**src/rtl/grant_batch_sequencer_pkg.sv**
```systemverilog
// grant_batch_sequencer_pkg: shared state encoding and index helpers
package grant_batch_sequencer_pkg;

  typedef enum logic [1:0] {
    IDLE  = 2'd0,
    ISSUE = 2'd1,
    DONE  = 2'd2
  } state_e;

  localparam int MAX_WIDTH = 64;

  // Bits needed to encode an index into an n-wide vector, never below 1
  function automatic int idx_width(input int n);
    int w;
    w = 1;
    for (int i = 1; i < 31; i++)
      if ((1 << i) < n) w = i + 1;
    return w;
  endfunction

  // Binary position of the set bit in a one-hot vector; 0 for all-zero input
  function automatic int unsigned encode(input logic [MAX_WIDTH-1:0] oh);
    int unsigned r;
    r = 0;
    for (int i = 0; i < MAX_WIDTH; i++)
      if (oh[i]) r = i;
    return r;
  endfunction

endpackage

```
**src/rtl/grant_batch_sequencer_cl_grant.sv**
```systemverilog
// grant_batch_sequencer_cl_grant: combinational lowest-index priority grant
module grant_batch_sequencer_cl_grant #(
  parameter int DATA_WIDTH = 5
) (
  input  logic [DATA_WIDTH-1:0] i_req,
  output logic [DATA_WIDTH-1:0] o_grant,
  output logic                  o_pmt_finish
);

  // Two's-complement trick isolates the lowest set bit
  always_comb begin
    o_grant      = i_req & (~i_req + DATA_WIDTH'(1));
    o_pmt_finish = |i_req;
  end

endmodule

```
**src/rtl/grant_batch_sequencer.sv**
```systemverilog
// grant_batch_sequencer: batches request pulses and issues one-hot grants over valid/ready
module grant_batch_sequencer
  import grant_batch_sequencer_pkg::*;
#(
  parameter int DATA_WIDTH = 5,
  parameter int IDX_WIDTH  = idx_width(DATA_WIDTH)
) (
  input  logic                  i_clk,
  input  logic                  i_rst_n,
  input  logic [DATA_WIDTH-1:0] i_req,
  output logic                  o_valid,
  input  logic                  i_ready,
  output logic [DATA_WIDTH-1:0] o_grant,
  output logic [IDX_WIDTH-1:0]  o_idx,
  output logic                  o_batch_done,
  output logic                  o_busy
);

  state_e                state_q, state_d;
  logic [DATA_WIDTH-1:0] pend_q, pend_d;
  logic [DATA_WIDTH-1:0] batch_q, batch_d;
  logic [DATA_WIDTH-1:0] g;
  logic [DATA_WIDTH-1:0] remain;
  logic                  pmt_finish;
  logic                  load;

  grant_batch_sequencer_cl_grant #(.DATA_WIDTH(DATA_WIDTH)) u_cl_grant (
    .i_req        (batch_q),
    .o_grant      (g),
    .o_pmt_finish (pmt_finish)
  );

  // Next-state: batch loads only from IDLE/DONE; new requests only ever land in pend
  always_comb begin
    remain  = batch_q & ~g;
    load    = (state_q == IDLE || state_q == DONE) && pend_q != '0;
    pend_d  = (pend_q & ~(load ? pend_q : '0)) | i_req;
    batch_d = load ? pend_q : (state_q == ISSUE && i_ready) ? remain : batch_q;
    state_d = IDLE;
    if (state_q == ISSUE)
      state_d = (i_ready && remain == '0) ? DONE : ISSUE;
    else if (load)
      state_d = ISSUE;
  end

  // Outputs decode registered state only, so nothing combinational from i_req or i_ready
  always_comb begin
    o_valid      = state_q == ISSUE && pmt_finish;
    o_grant      = o_valid ? g : '0;
    o_idx        = o_valid ? IDX_WIDTH'(encode(MAX_WIDTH'(g))) : '0;
    o_batch_done = state_q == DONE;
    o_busy       = state_q != IDLE;
  end

  // State registers; reset discards any batch and pending requests
  always_ff @(posedge i_clk or negedge i_rst_n) begin
    if (!i_rst_n) begin
      state_q <= IDLE;
      pend_q  <= '0;
      batch_q <= '0;
    end else begin
      state_q <= state_d;
      pend_q  <= pend_d;
      batch_q <= batch_d;
    end
  end

endmodule
```
**config.mk**
```make
export PLATFORM = ihp-sg13g2
export DESIGN_NAME = grant_batch_sequencer
export DESIGN_NICKNAME = d
export VERILOG_FILES = /design/src/rtl/grant_batch_sequencer_pkg.sv /design/src/rtl/grant_batch_sequencer_cl_grant.sv /design/src/rtl/grant_batch_sequencer.sv
export SDC_FILE = /design/constraint.sdc
export NUM_CORES = 1
export LEC_CHECK = 0
export BUFFER_PORTS_ARGS = -buffer_cell sg13g2_buf_2
export CAP_MARGIN = 0
export CORE_AREA = 20 20 83 86
export CTS_BUF_LIST = sg13g2_buf_2
export DETAILED_ROUTE_END_ITERATION = 10
export DIE_AREA = 0 0 103 106
export PLACE_DENSITY_LB_ADDON = 0.25
export SYNTH_ARGS = -nofsm -noshare
export SYNTH_HDL_FRONTEND = slang
export SYNTH_SLANG_ARGS = --single-unit
```
**constraint.sdc**
```tcl
create_clock -name i_clk -period 1 [get_ports i_clk]
set_input_delay 0.3 -clock i_clk [delete_from_list [all_inputs] [get_ports i_clk]]
set_output_delay 0.3 -clock i_clk [all_outputs]
set_load 0.02 [all_outputs]
```
# Yosys cells after proc, flatten, opt, wreduce, memory -nomap -nowiden
# Index checks and enable logic that the tools add are counted.
[totals]
reg_bits = 12
[op_classes]
addsub = 1
n_eq_ne = 2
mux = 12
bitwise_logic = 7
reduce_logical = 11
[op_table]
columns = ["cell", "count"]
rows = [
  ["5-bit two-way mux", 4],
  ["5-bit AND", 3],
  ["5-bit NOT", 3],
  ["3-bit two-way mux", 4],
  ["5-bit by 1-bit adder with 5-bit output (second input constant)", 1],
  ["5-bit logical NOT", 1],
  ["5-bit bitwise OR", 1],
  ["5-bit nonzero test", 1],
  ["5-bit OR reduction", 1],
  ["1-bit logical AND", 4],
  ["2-bit two-way mux", 2],
  ["2-bit nonzero test", 2],
  ["2-bit by 1-bit equality test with 1-bit output (second input constant)", 1],
  ["2-bit equality test (second input constant)", 1],
  ["2-bit logical NOT", 1],
  ["1-bit two-way mux", 2],
  ["1-bit logical OR", 1],
]

# Depth between registers and ports, before layout
# Gate-level depths: netlist of the first run.
[logic_depth]
depth_word = 9
depth_mapped = 5
ltp_nobuf = 4

# Hierarchy
# Synthesis of the first run repeated with hierarchy kept, for this count alone.
[unflattened]
hier_cells = 78
area_unflattened_um2 = 1246.5
[modules_own_cells]
columns = ["module", "instances", "cells_each", "area_each_um2", "seq_area_each_um2"]
rows = [
  ["grant_batch_sequencer", 1, 69, 1159.4, 587.9],
  ["grant_batch_sequencer_cl_grant", 1, 9, 87.1, 0.0],
]

# Worst setup path before layout of the first run
# No wires, ideal clock.
[synth_timing]
path_kind = "register -> output"
startpoint = "reg batch_q[0]"
endpoint = "out o_idx[2]"
arrival_time_ns = 0.901
t_required_ns = 0.700
path_slack_ns = -0.201
path_stages_with_launch = 6
cell_sequence = "dfrbpq_1 > buf_16 > nor4_2 > inv_1 > nor3_1 > buf_1"
[synth_between]
elab_chain_len = 6
[synth_rtl]
columns = ["element", "line", "rtl"]
rows = [
  ["start, declared", "grant_batch_sequencer.sv:21", "logic [DATA_WIDTH-1:0] batch_q, batch_d;"],
  ["start signal, assigned", "grant_batch_sequencer.sv:64", "batch_q <= batch_d;"],
  ["5-bit NOT", "grant_batch_sequencer_cl_grant.sv:12", "o_grant = i_req & (~i_req + DATA_WIDTH'(1));"],
  ["5-bit by 1-bit adder with 5-bit output", "grant_batch_sequencer_cl_grant.sv:12", ""],
  ["5-bit AND", "grant_batch_sequencer_cl_grant.sv:12", ""],
  ["3-bit two-way mux (2 in series)", "grant_batch_sequencer_pkg.sv:26", "if (oh[i]) r = i;"],
  ["3-bit two-way mux (*)", "grant_batch_sequencer.sv:50", "o_idx = o_valid ? IDX_WIDTH'(encode(MAX_WIDTH'(g))) : '0;"],
  ["end, declared", "grant_batch_sequencer.sv:14", "output logic [IDX_WIDTH-1:0] o_idx,"],
]
# Every way passes the cells marked *; elsewhere a longest branch is shown, timed or not.

# Final worst setup path of the first run
[layout_timing]
startpoint = "reg batch_q[1]"
endpoint = "out o_grant[4]"
[layout_between]
elab_chain_len = 4
[layout_rtl]
columns = ["element", "line", "rtl"]
rows = [
  ["5-bit NOT", "grant_batch_sequencer_cl_grant.sv:12", ""],
  ["5-bit by 1-bit adder with 5-bit output", "grant_batch_sequencer_cl_grant.sv:12", ""],
  ["5-bit AND", "grant_batch_sequencer_cl_grant.sv:12", ""],
  ["5-bit two-way mux (*)", "grant_batch_sequencer.sv:49", "o_grant = o_valid ? g : '0;"],
  ["end, declared", "grant_batch_sequencer.sv:13", "output logic [DATA_WIDTH-1:0] o_grant,"],
]
# Marks and branches as above.

==> results of run 1 <==
## per-stage QoR
step	area (µm²)	setup TNS [ps]	power, µW
after floorplan	1220	-52.5	1730
after global placement	1370	0	1940
after detailed placement	1370	0	1940
after CTS	1610	-964	2400
after global routing	1670	-1690	2720
final	1670	-968	2550
## cells in the mapped netlist (2+ instances only)
cell       n  area (µm²)
a21o_1     5        63.5
a21oi_1    5        45.4
and2_1     2        18.1
dfrbpq_1  12         588
inv_1      9        49.0
nand2_1    5        36.3
nor2_1     2        14.5
nor2b_1    2        18.1
nor3_1     6        54.4
nor4_2     2        43.5
o21ai_1   11        99.8
## layer usage
metal / wire (µm) / vias to the layer above
Metal5: 0 / -
Metal4: 46 / 0
Metal3: 1130 / 8
Metal2: 1270 / 278
Metal1: - / 348
## cell type report
| cell class | count | area [µm²] |
|---|---|---|
| sequential | 12 | 599 |
| fill | 233 | 2100 |
| inverter | 9 | 56.2 |
| multi-input combinational | 48 | 552 |
| clock buffer | 4 | 36.3 |
| timing repair buffer | 46 | 432 |
## cell families (layout without fill, tap and decap cells)
family / count (synthesis) / after routing
buffers and inverters: 12 / 59
and+or+nand+nor: 25 / 25
DFF: 12 / 12
AOI/OAI and AO/OA: 23 / 23
## timing repair
| item | CTS | global route |
|---|---|---|
| setup buffers | 18 | 4 |
| pin swaps | 8 | 5 |
| hold endpoints to repair | 0 | 0 |
| gates resized for setup | 16 | 10 |
| gates cloned | 0 | 0 |
| endpoints found under the setup margin | 9 | 14 |
## sequential cells by signal, summed over array words and instances, names as in the netlist
name	flops
batch_q	5
pend_q	5
state_q	2
## power by group
part	switching (µW)	internal [µW]	total [µW]
clock	103	79.1	182
combinational	680	654	1330
sequential	112	923	1040
total	895	1660	2550
## worst min-delay path by stage
| stage | to | startpoint | slack [ps] |
|---|---|---|---|
| after global routing | pend_q[4]$_DFF_PN0_ | i_req[4] | 260 |
| after global placement | batch_q[1]$_DFFE_PN0P_ | pend_q[1]$_DFF_PN0_ | 300 |
| after floorplan | batch_q[1]$_DFFE_PN0P_ | pend_q[1]$_DFF_PN0_ | 280 |
| after CTS | pend_q[4]$_DFF_PN0_ | i_req[4] | 270 |
| after detailed placement | batch_q[1]$_DFFE_PN0P_ | pend_q[1]$_DFF_PN0_ | 310 |
| final | pend_q[3]$_DFF_PN0_ | i_req[3] | 280 |
==> results.py, run 1 <==
metrics = {
    "clock_tree": {
        "clk_latency_ps": 170,
        "clk_pin_slew_ps": 70,
        "cts_hold_buf": 0,
        "clockBufferDepth": 2,
        "cts_made_buffers": 3,
        "cts_root_buffer": "buf_2",
        "cts_tree": "built",
        "cts_max_level": 1,
        "cts.sinks": 12,
    },
    "placed_design": {
        "hpwl_um": 1710,
        "place_ws_ps": 35.5,
        "gp_congestion": 0.499,
        "port_buffers": 18,
        "dp.cells": 95,
    },
    "drt": {
        "wl_per_cell_um": 20.6,
        "drt_pre_antenna_iters": 3,
        "drc": 0,
        "drt_iter0_drc": 37,
        "dr_total_vias": 634,
        "finalWirelength_um": 2450,
        "viasPerCell": 5.33,
        "drtAntennaViolNets": 0,
    },
    "power": {
        "vdd_drop_max_mv": 12.3,
        "power.density_nw_per_um2": 1520,
        "leakagePower_uw": 0.141,
    },
    "status": {
        "outcome": "finished, violations left",
        "violations": "setup timing",
    },
    "worst_setup_path": {
        "slowest_delay_ps": 220,
        "critPathKind": "reg -> out",
        "cp_max_fo": 4,
        "regToRegSetupSlack_ps": -30,
        "reg2reg_to": "batch_q[4]$_DFFE_PN0P_",
        "worst-path-buf-inv": 2,
        "crit_path_start": "batch_q[1]$_DFFE_PN0P_",
        "cp_slowest_cell": "dfrbpq_2",
        "crit_path_cell_trace": "nor4_2 -> inv_2 -> nor3_2 -> buf_2",
        "cp_top_family": "simple AND/OR/NAND/NOR gates",
        "cp_num_cells": 4,
        "crit_end": "o_grant[4]",
        "ff2ff_path_depth": 9,
        "r2r-start": "batch_q[1]$_DFFE_PN0P_",
        "cp.arrival_ps": 820,
        "critPathRequiredTime_ps": 700,
        "critPathLaunchType": "flip-flop",
        "cp-end-kind": "output pin",
    },
    "synth": {
        "synth_comb_area_leader": "simple AND/OR/NAND/NOR gates",
        "synthesis.nets": 80,
        "postSynthAreaPerCell_um2": 16.6,
        "ys_types": 22,
        "syn_inst": 72,
        "ys_warn_count": 1,
        "ys_ff_latch": 12,
        "synth-seq-area-share": 0.493,
        "synth_mux_area_frac": 0,
        "synth_xor_area_frac": 0,
        "synth_compound_area_frac": 0.199,
        "yosys_most_used_dff": "dfrbpq_1",
        "synth-simple-area-share": 0.215,
        "syn-cell-area_um2": 1190,
    },
    "floorplanning": {
        "initial_utilization": 0.316,
        "tap_cells": 0,
        "rows": 16,
        "core_area_um2": 3770,
        "die_w_um": 103,
        "die_y_um": 106,
        "dieArea_um2": 10900,
        "io_pins": 19,
    },
    "cells_and_area": {
        "final_cells": 119,
        "fin_nets": 128,
        "antenna_cells": 0,
        "drive_gt1_frac": 0.471,
        "final_common_cell": "buf_2",
        "finish.utilization": 0.444,
        "layout_common_cells": "buf_2 (27), buf_1 (19), o21ai_1 (11), nor3_2 (7)",
        "syn_to_final_growth_pct": 40.5,
    },
    "grt": {
        "use_metal4": 0.000920,
        "grt_max_degree": 9,
        "track_usage": 0.0321,
        "gr-total-overflow": 0,
        "top_usage_layer": "Metal2",
        "antenna_found_initial": 0,
        "grtUsagemetal2": 0.0740,
        "grt_pass1_vias": 658,
        "metal3_usage": 0.0560,
        "grt_pass1_wl_um": 3810,
    },
    "timing": {
        "drv_fanout": 0,
        "relSlewSlack": 0.932,
        "fmax_ghz": 0.889,
        "fin_ws_ps": -124,
        "finClkSkew_ps": 0.361,
        "hold_ws_ps": 276,
        "tightest_slew_ps": 171,
        "period_needed_ps": 1120,
        "rsz0062_at_grt": "true",
        "period_share": 1.12,
        "drv_slew": 0,
        "final-hold-violation-count": 0,
        "setup_violations": 11,
    },
    "hold_path": {
        "hold_path_class": "in -> reg",
        "whs_path_depth": 2,
    },
    "flow_run": {
        "timing.max_cap.violations": 0,
    },
}
No activity file was read; power rests on OpenSTA's default activity.
==> run 2, diff against run 1 <==
Settings changed: ABC_AREA from default to 1.
==> results.py, run 2 <==
metrics = {
    "status": {
        "outcome": "finished, violations left",
        "violations": "setup timing",
    },
    "timing": {
        "setup_tns_ps": -1460,
        "final-hold-violation-count": 0,
        "drv_fanout": 0,
        "rsz0062_at_grt": "true",
        "fin_ws_ps": -199,
        "finClkSkew_ps": 0.205,
        "setup_violations": 10,
        "hold_ws_ps": 283,
        "tightest_slew_ps": 138,
        "relSlewSlack": 0.945,
        "drv_slew": 0,
        "period_needed_ps": 1200,
        "period_share": 1.20,
        "fmax_ghz": 0.834,
    },
    "grt": {
        "gr-total-overflow": 0,
        "grt_pass1_wl_um": 3850,
        "track_usage": 0.0325,
        "antenna_found_initial": 0,
        "grt_pass1_vias": 668,
        "grt_max_degree": 9,
    },
    "worst_setup_path": {
        "cp_top_family": "simple AND/OR/NAND/NOR gates",
        "ff2ff_path_depth": 8,
        "cpMostUsedCell": "nor2_2",
        "worst-path-buf-inv": 2,
        "cp_slowest_cell": "dfrbpq_2",
        "slowest_delay_ps": 200,
        "cp_num_cells": 7,
        "crit_path_cell_trace": "nor2_2 -> nand2_2 -> nor2_2 -> a21oi_2 -> inv_2 -> o21ai_1 -> buf_2",
        "cp.arrival_ps": 900,
        "cp_max_fo": 3,
        "critPathLaunchType": "flip-flop",
        "cp-end-kind": "output pin",
        "critPathRequiredTime_ps": 700,
        "critPathKind": "reg -> out",
    },
    "synth": {
        "synth.most_common_cell": "nand2_1",
        "synth_commonest_cells": "nand2_1 (19), dfrbpq_1 (12), inv_1 (11)",
        "yosys_most_used_dff": "dfrbpq_1",
        "ys_types": 16,
        "synthTopCellsByArea": "dfrbpq_1 (49%), nand2_1 (12%), a21o_1 (5.3%), inv_1 (5.0%), nor2_1 (4.9%)",
        "ys_ff_latch": 12,
        "postSynthAreaPerCell_um2": 14.2,
        "syn_inst": 84,
        "yosysTopAreaCell": "dfrbpq_1",
        "ys_warn_count": 1,
        "synthesis.nets": 92,
        "synth_top_area_share": 0.494,
        "synth-seq-area-share": 0.494,
        "syn-cell-area_um2": 1190,
    },
    "hold_path": {
        "hold_path_class": "in -> reg",
        "whs_path_depth": 2,
    },
    "floorplanning": {
        "die_w_um": 103,
        "core_area_um2": 3770,
        "die_y_um": 106,
        "io_pins": 19,
        "dieArea_um2": 10900,
        "initial_utilization": 0.315,
        "tap_cells": 0,
        "rows": 16,
    },
    "drt": {
        "finalWirelength_um": 2430,
        "wl_metal2_um": 1230,
        "drt_iter0_drc": 18,
        "drtAntennaViolNets": 0,
        "drt_pre_antenna_iters": 2,
        "drc": 0,
        "dr_total_vias": 620,
        "wl_per_cell_um": 19.5,
        "wl_metal4_um": 6,
        "routed-wl-metal3_um": 1190,
        "viasPerCell": 4.96,
    },
    "power": {
        "power.density_nw_per_um2": 1460,
        "leakagePower_uw": 0.137,
        "vdd_drop_max_mv": 15.1,
    },
    "clock_tree": {
        "clockBufferDepth": 2,
        "clk_pin_slew_ps": 70,
        "cts_max_level": 1,
        "cts_root_buffer": "buf_2",
        "cts_tree": "built",
        "cts_made_buffers": 3,
        "clk_latency_ps": 170,
        "cts_hold_buf": 0,
        "cts.sinks": 12,
    },
    "cells_and_area": {
        "syn_to_final_growth_pct": 40.7,
        "drive_gt1_frac": 0.384,
        "reg_top3": "batch_q x5, pend_q x5, state_q x2",
        "fin_nets": 135,
        "final_common_cell": "buf_2",
        "antenna_cells": 0,
        "layout_common_cells": "buf_2 (20), nand2_1 (16), buf_1 (16), inv_1 (10), dfrbpq_1 (10)",
        "fill_cells": 257,
    },
    "flow_run": {
        "timing.max_cap.violations": 0,
    },
    "placed_design": {
        "hpwl_um": 1940,
        "place_ws_ps": -23.3,
        "port_buffers": 18,
        "gp_congestion": 0.519,
    },
}
-- run 2: area by class of cell --
| cell class | count | area, µm² | area share |
|---|---|---|---|
| clock buffers | 3 | 27.2 | 0.0163 |
| inverters | 15 | 102 | 0.0607 |
| multi-input cells | 56 | 530 | 0.316 |
| flip-flops and latches | 12 | 591 | 0.353 |
| repair buffers | 39 | 425 | 0.254 |
-- run 2: repair_timing --
item	4_1_cts	5_1_grt
hold endpoints to repair	0	0
resized for setup	6	10
setup buffers	8	5
pin swaps	8	4
gates cloned	0	0
endpoints found under the setup margin	10	12
-- run 2: power by group --
group	switching [µW]	internal (µW)	total, µW
Combinational	669	624	1290
Sequential	88.6	902	990
Clock	96.3	60.2	157
Total	854	1590	2440
-- run 2: layer usage --
metal	global-route usage	share of wire
Metal2	0.0772	0.51
Metal3	0.0556	0.49
Metal4	0	0.0025
Metal5	0	0
-- run 2: cell families after synthesis --
| logic type | Yosys count | synth area share |
|---|---|---|
| DFF | 12 | 0.494 |
| buffers and inverters | 16 | 0.0899 |
| AOI/OAI and AO/OA | 12 | 0.111 |
| and+or+nand+nor | 44 | 0.305 |
-- run 2: path summary, 6_finish.rpt --
| path | slack (ps) | to | from |
|---|---|---|---|
| setup reg to reg | 60 | state_q[0]$_DFF_PN0_ | batch_q[0]$_DFFE_PN0P_ |
| setup / recovery | -200 | o_idx[0] | batch_q[0]$_DFFE_PN0P_ |
| hold reg to reg | 330 | batch_q[0]$_DFFE_PN0P_ | pend_q[0]$_DFF_PN0_ |
| max in group asynchronous | 460 | batch_q[3]$_DFFE_PN0P_ | i_rst_n |
| min in group asynchronous | 360 | pend_q[4]$_DFF_PN0_ | i_rst_n |
| hold / removal | 280 | pend_q[3]$_DFF_PN0_ | i_req[3] |
-- run 2: per-stage QoR --
| stage | total power (µW) | utilization | cell area, µm² | instances |
|---|---|---|---|---|
| after global routing | 2620 | 0.444 | 1670 | 125 |
| after floorplan | 1630 | - | 1220 | 84 |
| after detailed placement | 1990 | 0.382 | 1440 | 110 |
| final | 2440 | 0.444 | 1670 | 125 |
| after global placement | 1970 | 0.382 | 1440 | 110 |
| after CTS | 2260 | 0.410 | 1550 | 120 |
==> run 3, diff against run 2 <==
Settings changed: BUFFER_PORTS_ARGS -buffer_cell sg13g2_buf_2 to -buffer_cell sg13g2_buf_4.
==> results.py, run 3 (synthesized netlist as in run 2, its figures left out) <==
metrics = {
    "floorplanning": {
        "die_w_um": 103,
        "dieArea_um2": 10900,
        "rows": 16,
        "tap_cells": 0,
        "initial_utilization": 0.315,
        "io_pins": 19,
        "core_area_um2": 3770,
        "die_y_um": 106,
    },
    "placed_design": {
        "gp_congestion": 0.519,
        "port_buffers": 18,
        "hpwl_um": 2010,
        "dp.cells": 114,
        "placed_area_um2": 1570,
        "place_ws_ps": -13.4,
    },
    "timing": {
        "period_share": 1.21,
        "rsz0062_at_grt": "true",
        "fin_ws_ps": -209,
        "drv_slew": 0,
        "final-hold-violation-count": 0,
        "fmax_ghz": 0.827,
        "tightest_slew_ps": 135,
        "relSlewSlack": 0.946,
        "setup_tns_ps": -1530,
        "drv_fanout": 0,
        "setup_violations": 9,
        "finClkSkew_ps": 1.68,
        "period_needed_ps": 1210,
    },
    "grt": {
        "grt_pass1_wl_um": 4070,
        "grt_max_degree": 9,
        "antenna_found_initial": 0,
        "grt_pass1_vias": 666,
        "track_usage": 0.0341,
        "gr-total-overflow": 0,
    },
    "power": {
        "seq_power_share": 0.403,
        "power_frac_comb": 0.535,
        "p_switching_uw": 842,
        "vdd_drop_max_mv": 8.80,
        "pwr-share-clk": 0.062,
        "power.density_nw_per_um2": 1430,
        "internal_power_uw": 1610,
        "leakagePower_uw": 0.143,
        "netSwitchingFraction": 0.343,
    },
    "drt": {
        "wl_per_cell_um": 19.7,
        "drc": 0,
        "drt_pre_antenna_iters": 4,
        "drt_iter0_drc": 19,
        "viasPerCell": 4.99,
        "drtAntennaViolNets": 0,
        "dr_total_vias": 614,
        "finalWirelength_um": 2420,
    },
    "clock_tree": {
        "cts_root_buffer": "buf_2",
        "clk_pin_slew_ps": 60,
        "clk_latency_ps": 170,
        "cts_tree": "built",
        "cts_hold_buf": 0,
        "cts.sinks": 12,
        "clockBufferDepth": 2,
        "cts_made_buffers": 3,
        "cts_max_level": 1,
    },
    "hold_path": {
        "hold_path_class": "in -> reg",
    },
    "cells_and_area": {
        "design_area_um2": 1720,
        "syn_to_final_growth_pct": 44.4,
        "final_cells": 123,
        "fin_nets": 133,
        "layout_common_cells": "nand2_1 (17), buf_4 (16), buf_1 (14), inv_1 (10), dfrbpq_1 (9)",
        "reg_top3": "batch_q x5, pend_q x5, state_q x2",
        "antenna_cells": 0,
        "drive_gt1_frac": 0.390,
        "final_common_cell": "nand2_1",
    },
    "status": {
        "outcome": "finished, violations left",
        "violations": "setup timing",
    },
    "worst_setup_path": {
        "cp-end-kind": "output pin",
        "cp.arrival_ps": 910,
        "critPathRequiredTime_ps": 700,
        "critPathLaunchType": "flip-flop",
        "critPathKind": "reg -> out",
        "cp_max_fo": 3,
    },
    "flow_run": {
        "timing.max_cap.violations": 0,
    },
}
[run 3: worst max-delay path, cell delays in order, from the launching register on]
cell	delay [ps]
dfrbpq_2	200
nor2_2	90
nand2_2	100
nor2_2	90
a21oi_2	70
inv_2	40
o21ai_1	60
buf_4	90
[run 3: path summary, 6_finish.rpt]
kind                                        start              endpoint  slack (ps)  depth (start not counted)
max                        batch_q[1]$_DFFE_PN0P_              o_idx[0]        -210                          7
min                                      i_req[0]   pend_q[0]$_DFF_PN0_         280                          2
max reg2reg                batch_q[1]$_DFFE_PN0P_  state_q[0]$_DFF_PN0_          80                          8
min reg2reg                   pend_q[0]$_DFF_PN0_   pend_q[0]$_DFF_PN0_         330                          1
max in group asynchronous                 i_rst_n   pend_q[1]$_DFF_PN0_         460                          2
min in group asynchronous                 i_rst_n   pend_q[2]$_DFF_PN0_         340                          1
[run 3: what timing repair did]
item	CTS	global route
resized for setup	8	8
gates cloned	0	0
pin swaps	3	5
setup buffers	4	4
endpoints found under the setup margin	11	11
[run 3: layout make-up]
class	instances	area, µm²
timing repair buffer	37	470
inverter	15	102
clock buffer	3	27.2
fill	224	2060
sequential	12	593
multi-input combinational	56	526
[run 3: through the flow]
step	util	power (µW)	hold WS (ps)
after floorplan	-	1630	281
after global placement	0.415	2100	307
after detailed placement	0.415	2120	312
after CTS	0.440	2390	277
after global routing	0.455	2630	273
final	0.455	2450	283
[run 3: power groups by stage]
stage	sequential, µW	combinational, µW	clock [µW]
after floorplan	1010	623	0
after global placement	990	1110	0
after detailed placement	994	1120	0
after CTS	983	1250	156
after global routing	1010	1450	170
final	988	1310	152
[run 3: layer usage]
metal   GRT usage  routed length [µm]
Metal2     0.0837                1210
Metal3     0.0566                1210
Metal4          0                   4
Metal5          0                   0
